**config.mk**
```make
export PLATFORM = ihp-sg13g2
export DESIGN_NAME = mem_share_arbiter
export DESIGN_NICKNAME = d
export VERILOG_FILES = /design/src/rtl/mem_share_arbiter.sv
export SDC_FILE = /design/constraint.sdc
export NUM_CORES = 1
export LEC_CHECK = 0
export ABC_AREA = 1
export BUFFER_PORTS_ARGS = -buffer_cell sg13g2_buf_2
export CORE_UTILIZATION = 40
export DETAILED_ROUTE_END_ITERATION = 8
export PLACE_DENSITY = 0.76
export SYNTH_ARGS = -nofsm -noshare
export SYNTH_HDL_FRONTEND = slang
export SYNTH_SLANG_ARGS = --single-unit
```
**constraint.sdc**
```tcl
create_clock -name clk -period 0.9 [get_ports clk]
set_input_delay 0.18 -clock clk [delete_from_list [all_inputs] [get_ports clk]]
set_output_delay 0.18 -clock clk [all_outputs]
set_load 0.05 [all_outputs]
```
**src/rtl/mem_share_arbiter.sv**
```systemverilog
// Round-robin sharing of one single-port memory macro between PORTS requesters.
// One access per cycle reaches the macro; read data is steered back to its requester.
module mem_share_arbiter #(
  parameter int PORTS      = 2,
  parameter int WIDTH      = 32,
  parameter int HEIGHT     = 256,
  parameter int MASK       = 4,
  parameter int RD_LATENCY = 1,
  parameter int AW         = (HEIGHT > 1) ? $clog2(HEIGHT) : 1
) (
  input  logic                   clk,
  input  logic                   reset_n,
  input  logic [PORTS-1:0]       req_valid,
  output logic [PORTS-1:0]       req_ready,
  input  logic [PORTS-1:0]       req_we,
  input  logic [PORTS*AW-1:0]    req_addr,
  input  logic [PORTS*WIDTH-1:0] req_wdata,
  input  logic [PORTS*MASK-1:0]  req_mask,
  output logic [PORTS-1:0]       rsp_valid,
  output logic [WIDTH-1:0]       rsp_rdata,
  output logic                   rsp_err,
  output logic                   mem_en,
  output logic                   mem_we,
  output logic [AW-1:0]          mem_addr,
  output logic [WIDTH-1:0]       mem_wdata,
  output logic [MASK-1:0]        mem_mask,
  input  logic [WIDTH-1:0]       mem_rdata
);

  localparam int PW = (PORTS > 1) ? $clog2(PORTS) : 1;
  localparam logic [AW:0] HMAX = (AW+1)'(HEIGHT);

  logic [PW-1:0]    ptr;
  logic [PW-1:0]    win, win_hi, win_lo;
  logic             hit_hi, hit_lo, xfer;
  logic [PORTS-1:0] grant;
  logic             w_we;
  logic [AW-1:0]    w_addr;
  logic [WIDTH-1:0] w_wdata;
  logic [MASK-1:0]  w_mask;
  logic             in_range;

  // Stage 0 lines up with the macro access cycle, so the top stage is RD_LATENCY
  // cycles behind mem_en.
  logic [RD_LATENCY:0]         pipe_vld;
  logic [RD_LATENCY:0]         pipe_err;
  logic [RD_LATENCY:0][PW-1:0] pipe_id;

  // Wrapped search done as two ordered scans: first valid at/above ptr, else first valid overall.
  always_comb begin
    hit_hi = 1'b0;
    hit_lo = 1'b0;
    win_hi = '0;
    win_lo = '0;
    for (int unsigned p = 0; p < PORTS; p++) begin
      if (req_valid[p] && !hit_lo) begin
        hit_lo = 1'b1;
        win_lo = PW'(p);
      end
      if (req_valid[p] && (PW'(p) >= ptr) && !hit_hi) begin
        hit_hi = 1'b1;
        win_hi = PW'(p);
      end
    end
    xfer = hit_hi || hit_lo;
    win  = hit_hi ? win_hi : win_lo;
  end

  always_comb begin
    grant   = '0;
    w_we    = 1'b0;
    w_addr  = '0;
    w_wdata = '0;
    w_mask  = '0;
    for (int unsigned p = 0; p < PORTS; p++) begin
      if (xfer && (win == PW'(p))) begin
        grant[p] = 1'b1;
        w_we     = req_we[p];
        w_addr   = req_addr[p*AW +: AW];
        w_wdata  = req_wdata[p*WIDTH +: WIDTH];
        w_mask   = req_mask[p*MASK +: MASK];
      end
    end
    in_range  = ({1'b0, w_addr} < HMAX);
    req_ready = reset_n ? grant : '0;
  end

  always_ff @(posedge clk or negedge reset_n) begin
    if (!reset_n) begin
      ptr       <= '0;
      mem_en    <= 1'b0;
      mem_we    <= 1'b0;
      mem_addr  <= '0;
      mem_wdata <= '0;
      mem_mask  <= '0;
      pipe_vld  <= '0;
      pipe_err  <= '0;
      pipe_id   <= '0;
    end else begin
      mem_en <= xfer && in_range;
      if (xfer) begin
        ptr <= (win == PW'(PORTS - 1)) ? '0 : win + 1'b1;
      end
      if (xfer && in_range) begin
        mem_we    <= w_we;
        mem_addr  <= w_addr;
        mem_wdata <= w_wdata;
        mem_mask  <= w_we ? w_mask : '0;
      end
      pipe_vld <= {pipe_vld[RD_LATENCY-1:0], xfer && !w_we};
      pipe_err <= {pipe_err[RD_LATENCY-1:0], !in_range};
      pipe_id  <= {pipe_id[RD_LATENCY-1:0], win};
    end
  end

  always_comb begin
    rsp_valid = '0;
    rsp_err   = 1'b0;
    rsp_rdata = '0;
    if (pipe_vld[RD_LATENCY]) begin
      for (int unsigned p = 0; p < PORTS; p++) begin
        rsp_valid[p] = (pipe_id[RD_LATENCY] == PW'(p));
      end
      rsp_err = pipe_err[RD_LATENCY];
      if (!pipe_err[RD_LATENCY]) rsp_rdata = mem_rdata;
    end
  end

`ifndef SYNTHESIS
  for (genvar i = 0; i < PORTS; i++) begin : g_hold
    a_hold: assert property (@(posedge clk) disable iff (!reset_n)
      (req_valid[i] && !req_ready[i]) |=>
        (req_valid[i] && $stable(req_we[i]) && $stable(req_addr[i*AW +: AW]) &&
         $stable(req_wdata[i*WIDTH +: WIDTH]) && $stable(req_mask[i*MASK +: MASK])));
  end
`endif

endmodule

```
==> out/metrics.cfg, run 1 <==
[route]
drc_errors=0
wirelength_mm=17.45
firstDrtPassIters=4
metal2_length_mm=9.132
num_vias=3159
wl_metal3_mm=7.553
antenna_left=0
drt_iter0_drc=136
via_per_inst=5.187
wire_per_inst_um=28.65
route.metal4.wl_um=751

[worst_setup_path]
crit_buf_inv=5
cp_slowest_cell=dfrbpq_2
critPathMaxFanout=8
rr_worst_depth=9
path_cells=buf_8, buf_16, buf_16, nand2_2, inv_2, buf_8
r2r-end=mem_wdata[20]
start_kind=register
max_stage_delay_ns=0.23
crit_family=buffers and inverters
r2r-start=ptr
cp.required_ns=0.72
arrival_ns=0.90
end_kind=output port
r2r_slack_ns=-0.04
path_class=register to output port

[synth]
ys_top_cells_by_area=dfrbpq_1 (52%), nand2_1 (25%), nand3_1 (8.6%)
synthTopCellsByCount=nand2_1 (167), dfrbpq_1 (51), nand3_1 (46), inv_1 (36), nand2_2 (11)
yosys_warnings=1
yosysTopAreaCell=dfrbpq_1
ys_ff_latch=51
synth.most_common_cell=nand2_1
ys_seq_area_share_pct=51.75
syn-num-nets=467
synthCells=341
synth_top_area_share_pct=51.75
syn-cell-area_um2=4828
synth_top_flop_cell=dfrbpq_1
synth_area_per_cell_um2=14.16
synth_cell_types=16

[place]
post-dp-hpwl_mm=12.06
io_buffers=207
gp_congestion=0.6598
place_ws_ns=-0.09059

[sta]
relSlewSlack_pct=90.16
rsz0062_at_grt=true
fin_skew_ns=0.003359
setup_violations=52
drv_fanout=0
worstMarginPinSlew_ns=0.2466
finalCriticalPeriod_ns=1.078
max_freq_mhz=927.6
period_share_pct=119.8
drv_slew=0
finalHoldViolCount=0
fin_ws_ns=-0.1781

[global_route]
grt_usage_pct=10.32
globalRouteOverflowTotal=0
grt_first_pass_wirelength_mm=23.96
grt_pass1_vias=3150
grt_max_degree=10
antenna_found_initial=0

[die]
fp.dieArea_um2=20990
die_x_um=144.9
initial_core_util_pct=41.68
die_h_um=144.9
io_pins=209
well_tap_count=0
core-area_um2=11580
row_count=28

[worst_hold_path]
hp-class=input port to register
hold_end=mem_wdata[14]
worstHoldStart=req_wdata[46]
hold_depth=3

[job]
cap_viol_max_count=0

[clocking]
clockBufferDepth=2
htreeDepth=3
clk_pin_slew_ns=0.05
cts_sinks=51
clk_latency_ns=0.23
numCtsBuffers=9
cts_root_buf=buf_4
cts_tree=built

[cells_and_area]
nFillCells=493
fin_util_pct=74.31
drive_gt1_share_pct=61.08
area_growth_pct=78.28
num_antenna_cells=0
layout.nets=732

[pwr]
ir_drop_v=0.009609
powerDensity_nw_per_um2=756.7
p_leak_nw=286.0
power_mw=6.513

[outcome]
violations=setup timing
status=finished, violations left

[sequential cells by signal, indices dropped and copies added (netlist names)]
register	count
mem_addr	8
mem_en	1
mem_mask	4
mem_wdata	32
mem_we	1
pipe_id	2
pipe_vld	2
ptr	1
[per-stage QoR]
stage / hold slack (ns) / cells / instance area, µm² / TNS [ns]
3_3_place_gp: 0.1843 / 575 / 6996 / 0
4_1_cts: 0.1160 / 600 / 8034 / -2.947
5_1_grt: 0.09627 / 609 / 8608 / -8.230
2_1_floorplan: 0.1836 / 341 / 4835 / 0
6_report: 0.1222 / 609 / 8608 / -4.564
3_5_place_dp: 0.1848 / 576 / 7004 / -0.6560
[layout make-up]
| cell class | instances | area, µm² | area share [%] |
|---|---|---|---|
| sequential | 51 | 2502 | 29.07 |
| timing repair buffer | 275 | 3625 | 42.12 |
| tie | 1 | 7.258 | 0.08432 |
| inverter | 37 | 272.2 | 3.162 |
| clock buffer | 9 | 130.6 | 1.518 |
| multi-input combinational | 231 | 2043 | 23.74 |
| clock inverter | 5 | 27.22 | 0.3162 |
[worst register-to-register path: stages, from the launching register on]
cell,delay (ns)
dfrbpq_2,0.21
inv_4,0.03
nand2_2,0.05
and2_2,0.10
buf_2,0.08
buf_8,0.08
buf_16,0.08
buf_16,0.08
nand2_2,0.03
nand3_1,0.08
[cells by family (layout without fill, tap and decap cells)]
logic type | after synthesis | in the layout | synth area share [%]
AO/OA/AOI/OAI | 2 | 2 | 0.4885
buffers and inverters | 58 | 326 | 10.45
flip-flops | 51 | 51 | 51.75
other | 1 | 1 | 0.1503
AND/OR/NAND/NOR | 229 | 229 | 37.17
[metal layers]
| metal | vias up | global-route usage [%] | part of all wire [%] |
|---|---|---|---|
| Metal1 | 1609 | - | - |
| Metal2 | 1443 | 26.12 | 52 |
| Metal3 | 103 | 16.03 | 43 |
| Metal4 | 4 | 0.3928 | 4.3 |
| Metal5 | - | 0 | 0.063 |
[cell usage in the layout (no fill, tap or decap)]
cell	instances
buf_2	183
nand2_1	107
nand2_2	71
buf_8	52
dfrbpq_1	49
nand3_1	46
inv_2	33
buf_1	25
buf_4	13
buf_16	11
inv_1	7
inv_4	2
and2_2	2
dfrbpq_2	2
nor2_2	1
nor2b_2	1
a21oi_2	1
nor2_1	1
o21ai_1	1
tielo	1
[power breakdown]
part | switching (mW) | internal, mW
clock | 0.487 | 0.385
sequential | 0.0967 | 3.34
combinational | 1.23 | 0.973
total | 1.82 | 4.70
[repair_timing]
action,in CTS,in global routing
hold buffers,0,0
resized for setup,143,77
endpoints found under the setup margin,36,78
setup buffers,10,11
pin swaps,0,1
[how the worst max path moves through the flow]
stage                       startpoint             to  slack (ns)  cells after the start
after floorplan                    ptr   req_ready[1]      0.0005                      6
after global placement    req_valid[1]   req_ready[1]       0.007                      4
after detailed placement   pipe_vld[1]  rsp_rdata[25]       -0.09                      6
after CTS                  pipe_vld[1]  rsp_rdata[25]       -0.13                      6
after global routing       pipe_vld[1]  rsp_rdata[16]       -0.24                      6
final                      pipe_vld[1]  rsp_rdata[30]       -0.18                      6
(Power assumes the default switching activity.)
==> run 2, diff against run 1 <==
--- a/config.mk
+++ b/config.mk
@@ -7,6 +7,7 @@
 export LEC_CHECK = 0
 export ABC_AREA = 1
 export BUFFER_PORTS_ARGS = -buffer_cell sg13g2_buf_2
+export CORE_ASPECT_RATIO = 2
 export CORE_UTILIZATION = 40
 export DETAILED_ROUTE_END_ITERATION = 8
 export PLACE_DENSITY = 0.76
==> run 2 against run 1 <==
The flow still finishes with violations (setup timing). Fmax grew 12%. Die area grew 2.2%. Global-route usage shrank 0.26 points. Critical path type unchanged. Highest routed layer is now Metal4.
==> out/metrics.cfg, run 2 (synthesis results as in run 1) <==
[clocking]
clockBufferDepth=2
clk_latency_ns=0.18
cts_sinks=51
cts_tree=built
cts-hold-fix-buffers=0
cts_root_buf=buf_8
numCtsBuffers=9
clk_pin_slew_ns=0.03
htreeDepth=3

[worst_setup_path]
path_class=register to output port
r2r_slack_ns=-0.01
cp-endpoint=rsp_valid[0]
cp.required_ns=0.72
critPathLaunch=pipe_vld[1]
arrival_ns=0.78
rr_worst_depth=9
r2r-start=ptr
end_kind=output port
r2r-end=mem_wdata[12]
critPathMaxFanout=8
start_kind=register

[cells_and_area]
final_common_cell=buf_2
drive_gt1_share_pct=60.43
final_cell_area_um2=8537
area_growth_pct=76.81
num_antenna_cells=0
largest_reg_flops=32
top_register=mem_wdata
fin_util_pct=73.06
top_regs=mem_wdata x32, mem_addr x8, mem_mask x4
layout.nets=727
final_cell_mix=buf_2 (187), nand2_1 (110), nand2_2 (68)
stdcell_count=604

[die]
row_count=40
well_tap_count=0
die_h_um=190.4
core-area_um2=11680
fp.dieArea_um2=21450
io_pins=209
initial_core_util_pct=41.32
die_x_um=112.7

[route]
drc_errors=0
num_vias=3108
wirelength_mm=17.19
wire_per_inst_um=28.46
via_per_inst=5.146
firstDrtPassIters=4
antenna_left=0
drt_iter0_drc=211

[place]
placed_area_um2=6980
gp_congestion=0.5730
io_buffers=207
place_inst=574
post-dp-hpwl_mm=13.03

[sta]
relSlewSlack_pct=91.57
fin_ws_ns=-0.06227
fin_skew_ns=0.004019
rsz0062_at_grt=true
finalHoldViolCount=0
drv_slew=0
drv_fanout=0
period_share_pct=106.9
finalCriticalPeriod_ns=0.9623
worstMarginPinSlew_ns=0.2113
setup_violations=41
max_freq_mhz=1039

[global_route]
antenna_found_initial=0
grt_usage_pct=10.05
globalRouteOverflowTotal=0
grt_first_pass_wirelength_mm=22.89
grt_pass1_vias=2899
grt_max_degree=9

[pwr]
ir_drop_v=0.01178
p_leak_nw=298.9
powerDensity_nw_per_um2=806.5
power_mw=6.885

[outcome]
violations=setup timing
status=finished, violations left

[job]
cap_viol_max_count=0

[worst_hold_path]
hp-class=input port to register

-- run 2: changes by cell type in the layout (fill, tap and decap cells not counted), sizes merged --
cell | previous run | this run
buf | 284 | 279
-- run 2: final cells by class --
cell class | count | area [µm²]
timing repair buffer | 270 | 3491
fill | 499 | 3148
sequential | 51 | 2502
multi-input combinational | 231 | 2032
inverter | 37 | 264.9
clock buffer | 9 | 212.3
clock inverter | 5 | 27.22
tie | 1 | 7.258
-- run 2: worst min path at each step --
stage | to | slack, ns | cells after the start | start
2_1_floorplan | pipe_id[1] | 0.18 | 0 | pipe_id[0]
3_3_place_gp | pipe_vld[1] | 0.19 | 0 | pipe_vld[0]
3_5_place_dp | pipe_vld[1] | 0.18 | 0 | pipe_vld[0]
4_1_cts | mem_addr[6] | 0.18 | 3 | req_addr[14]
5_1_grt | mem_addr[5] | 0.17 | 3 | req_addr[13]
6_report | mem_wdata[1] | 0.18 | 3 | req_wdata[33]
-- run 2: layer usage --
metal	part of all wire, %	track usage [%]	routed length, µm
Metal2	59	29.72	10100
Metal3	36	12.17	6145
Metal4	5.5	0.2605	938
Metal5	0	0	0
-- run 2: metrics by stage --
stage | TNS [ns] | hold slack (ns) | setup WS (ns)
final | -0.5751 | 0.1820 | -0.06227
after global routing | -4.156 | 0.1727 | -0.1101
after CTS | -0.5734 | 0.1788 | -0.05007
after detailed placement | -1.655 | 0.1848 | -0.06493
after global placement | -0.4812 | 0.1858 | -0.03604
after floorplan | 0 | 0.1836 | 0.0004812
-- run 2: critical path, stage by stage, from the launching register on --
cell	delay, ns
dfrbpq_2	0.21
buf_8	0.10
buf_16	0.07
nor2b_2	0.12
buf_8	0.10
-- run 2: repair_timing --
action                     CTS  global route
resized for setup           96           102
cloned                       0             0
setup endpoints to repair   33            74
pin swaps                    1             1
setup buffers                8             9
-- run 2: power breakdown --
part | internal [mW] | switching (mW)
sequential | 3.35 | 0.0913
clock | 0.752 | 0.562
combinational | 0.922 | 1.21
total | 5.02 | 1.86
==> run 3, diff against run 2 <==
--- a/config.mk
+++ b/config.mk
@@ -7,7 +7,7 @@
 export LEC_CHECK = 0
 export ABC_AREA = 1
 export BUFFER_PORTS_ARGS = -buffer_cell sg13g2_buf_2
-export CORE_ASPECT_RATIO = 2
+export CORE_ASPECT_RATIO = 1.25
 export CORE_UTILIZATION = 40
 export DETAILED_ROUTE_END_ITERATION = 8
 export PLACE_DENSITY = 0.76
==> run 3 against run 2 <==
The flow still finishes with violations (setup timing). Highest routed layer unchanged. Combinational power increased by 3%. Flip-flop and latch count stayed put. Global-route usage up 0.077 points.
==> out/metrics.cfg, run 3 (synthesis results as in run 1) <==
[cells_and_area]
final_cell_mix=buf_2 (186), nand2_1 (105), nand2_2 (73)
area_growth_pct=78.62
fin_util_pct=72.81
layout.nets=728
drive_gt1_share_pct=62.15
num_antenna_cells=0
largest_reg_flops=32
final_common_cell=buf_2
final_cell_area_um2=8624
top_register=mem_wdata
top_regs=mem_wdata x32, mem_addr x8, mem_mask x4

[sta]
fin_ws_ns=-0.1038
worstMarginPinSlew_ns=0.2318
finalHoldViolCount=0
period_share_pct=111.5
drv_fanout=0
holdWs_ns=0.1237
max_freq_mhz=996.2
relSlewSlack_pct=90.76
finalCriticalPeriod_ns=1.004
fin_skew_ns=0.001605
rsz0062_at_grt=true
setup_violations=68
drv_slew=0

[worst_setup_path]
start_kind=register
max_stage_delay_ns=0.22
path_cells=buf_8, buf_8, nand2_2, inv_2, buf_8
path_class=register to output port
critPathMostFrequentCell=buf_8
critPathMaxFanout=8
cp.required_ns=0.72
end_kind=output port
cp_slowest_cell=dfrbpq_2
arrival_ns=0.82

[clocking]
cts_root_buf=buf_4
clk_latency_ns=0.23
numCtsBuffers=9
cts_sinks=51
clockBufferDepth=2
clk_pin_slew_ns=0.05
cts_tree=built
htreeDepth=3

[die]
die_x_um=133.3
fp.dieArea_um2=21030
row_count=32
well_tap_count=0
die_h_um=157.8
io_pins=209
core-area_um2=11840
initial_core_util_pct=40.76

[global_route]
grt_usage_pct=10.13
globalRouteOverflowTotal=0
grt_max_degree=9
grt_pass1_vias=3086
antenna_found_initial=0
grt_first_pass_wirelength_mm=22.97

[pwr]
p_int_mw=4.698
ir_drop_v=0.007959
p_leak_nw=305.9
pwr-share-clk_pct=13.7
seq_power_share_pct=52.7
switching_power_mw=1.811
switching_share_pct=27.82
powerDensity_nw_per_um2=754.9
combPwrFrac_pct=33.7

[place]
place_ws_ns=-0.03293
gp_congestion=0.5560
placed_area_um2=6971
io_buffers=207
post-dp-hpwl_mm=12.11

[route]
antenna_left=0
drc_errors=0
firstDrtPassIters=4
num_vias=3085
wirelength_mm=16.86
drt_iter0_drc=145
wl_metal3_mm=6.833
wire_per_inst_um=27.86
top_layer=Metal4
metal2_length_mm=9.433
route.metal4.wl_um=591
via_per_inst=5.099

[job]
cap_viol_max_count=0

[outcome]
violations=setup timing
status=finished, violations left

[worst_hold_path]
hp-class=input port to register

-- run 3: cell count changes in the layout (fill, tap and decap cells not counted), sizes merged --
cell / previous run / this run
buf: 279 / 280
-- run 3: power by group through the flow --
stage                     Combinational [mW]  Sequential [mW]  Clock (mW)
after floorplan                        0.576             3.84           0
after global routing                    2.30             3.44        1.01
after CTS                               1.90             3.43       0.920
final                                   2.19             3.43       0.889
after global placement                  1.60             3.46           0
after detailed placement                1.62             3.46           0
-- run 3: what timing repair did --
action,CTS,global route
gates cloned,0,0
pin swaps,1,4
resized for setup,142,80
endpoints found under the setup margin,49,74
setup buffers,5,14
hold buffers,0,0
-- run 3: final timing paths --
kind | end | cells past startpoint | start | slack [ns]
max | rsp_rdata[20] | 5 | pipe_vld[1] | -0.10
min | mem_addr[1] | 3 | req_addr[9] | 0.12
max reg2reg | mem_wdata[8] | 9 | ptr | -0.07
min reg2reg | pipe_id[1] | 0 | pipe_id[0] | 0.20
max in group asynchronous | mem_mask[0] | 3 | reset_n | 0.37
min in group asynchronous | mem_addr[2] | 1 | reset_n | 0.19
-- run 3: critical path: cells and delay by family (launching register included) --
kind	cells	cell delay [ns]
buf+inv	4	0.32
simple gates	1	0.06
flops	1	0.22
-- run 3: per-layer routing --
metal / GRT usage (%) / up-vias
Metal3: 14.44 / 92
Metal5: 0 / -
Metal4: 0.2511 / 0
Metal1: - / 1601
Metal2: 27.62 / 1392
-- run 3: metrics by stage --
step	std cells	TNS (ns)	total power, mW
final	605	-2.981	6.510
after global routing	605	-7.247	6.754
after CTS	592	-2.463	6.249
after detailed placement	573	-0.2647	5.079
after global placement	573	-0.04955	5.057
after floorplan	341	0	4.411
-- run 3: final cells by class --
| class | count | area [µm²] |
|---|---|---|
| clock buffers | 9 | 130.6 |
| clock inverters | 5 | 27.22 |
| fillers | 506 | 3221 |
| inverters | 37 | 272.2 |
| multi-input cells | 231 | 2050 |
| flip-flops and latches | 51 | 2502 |
| tie cells | 1 | 7.258 |
| repair buffers | 271 | 3634 |
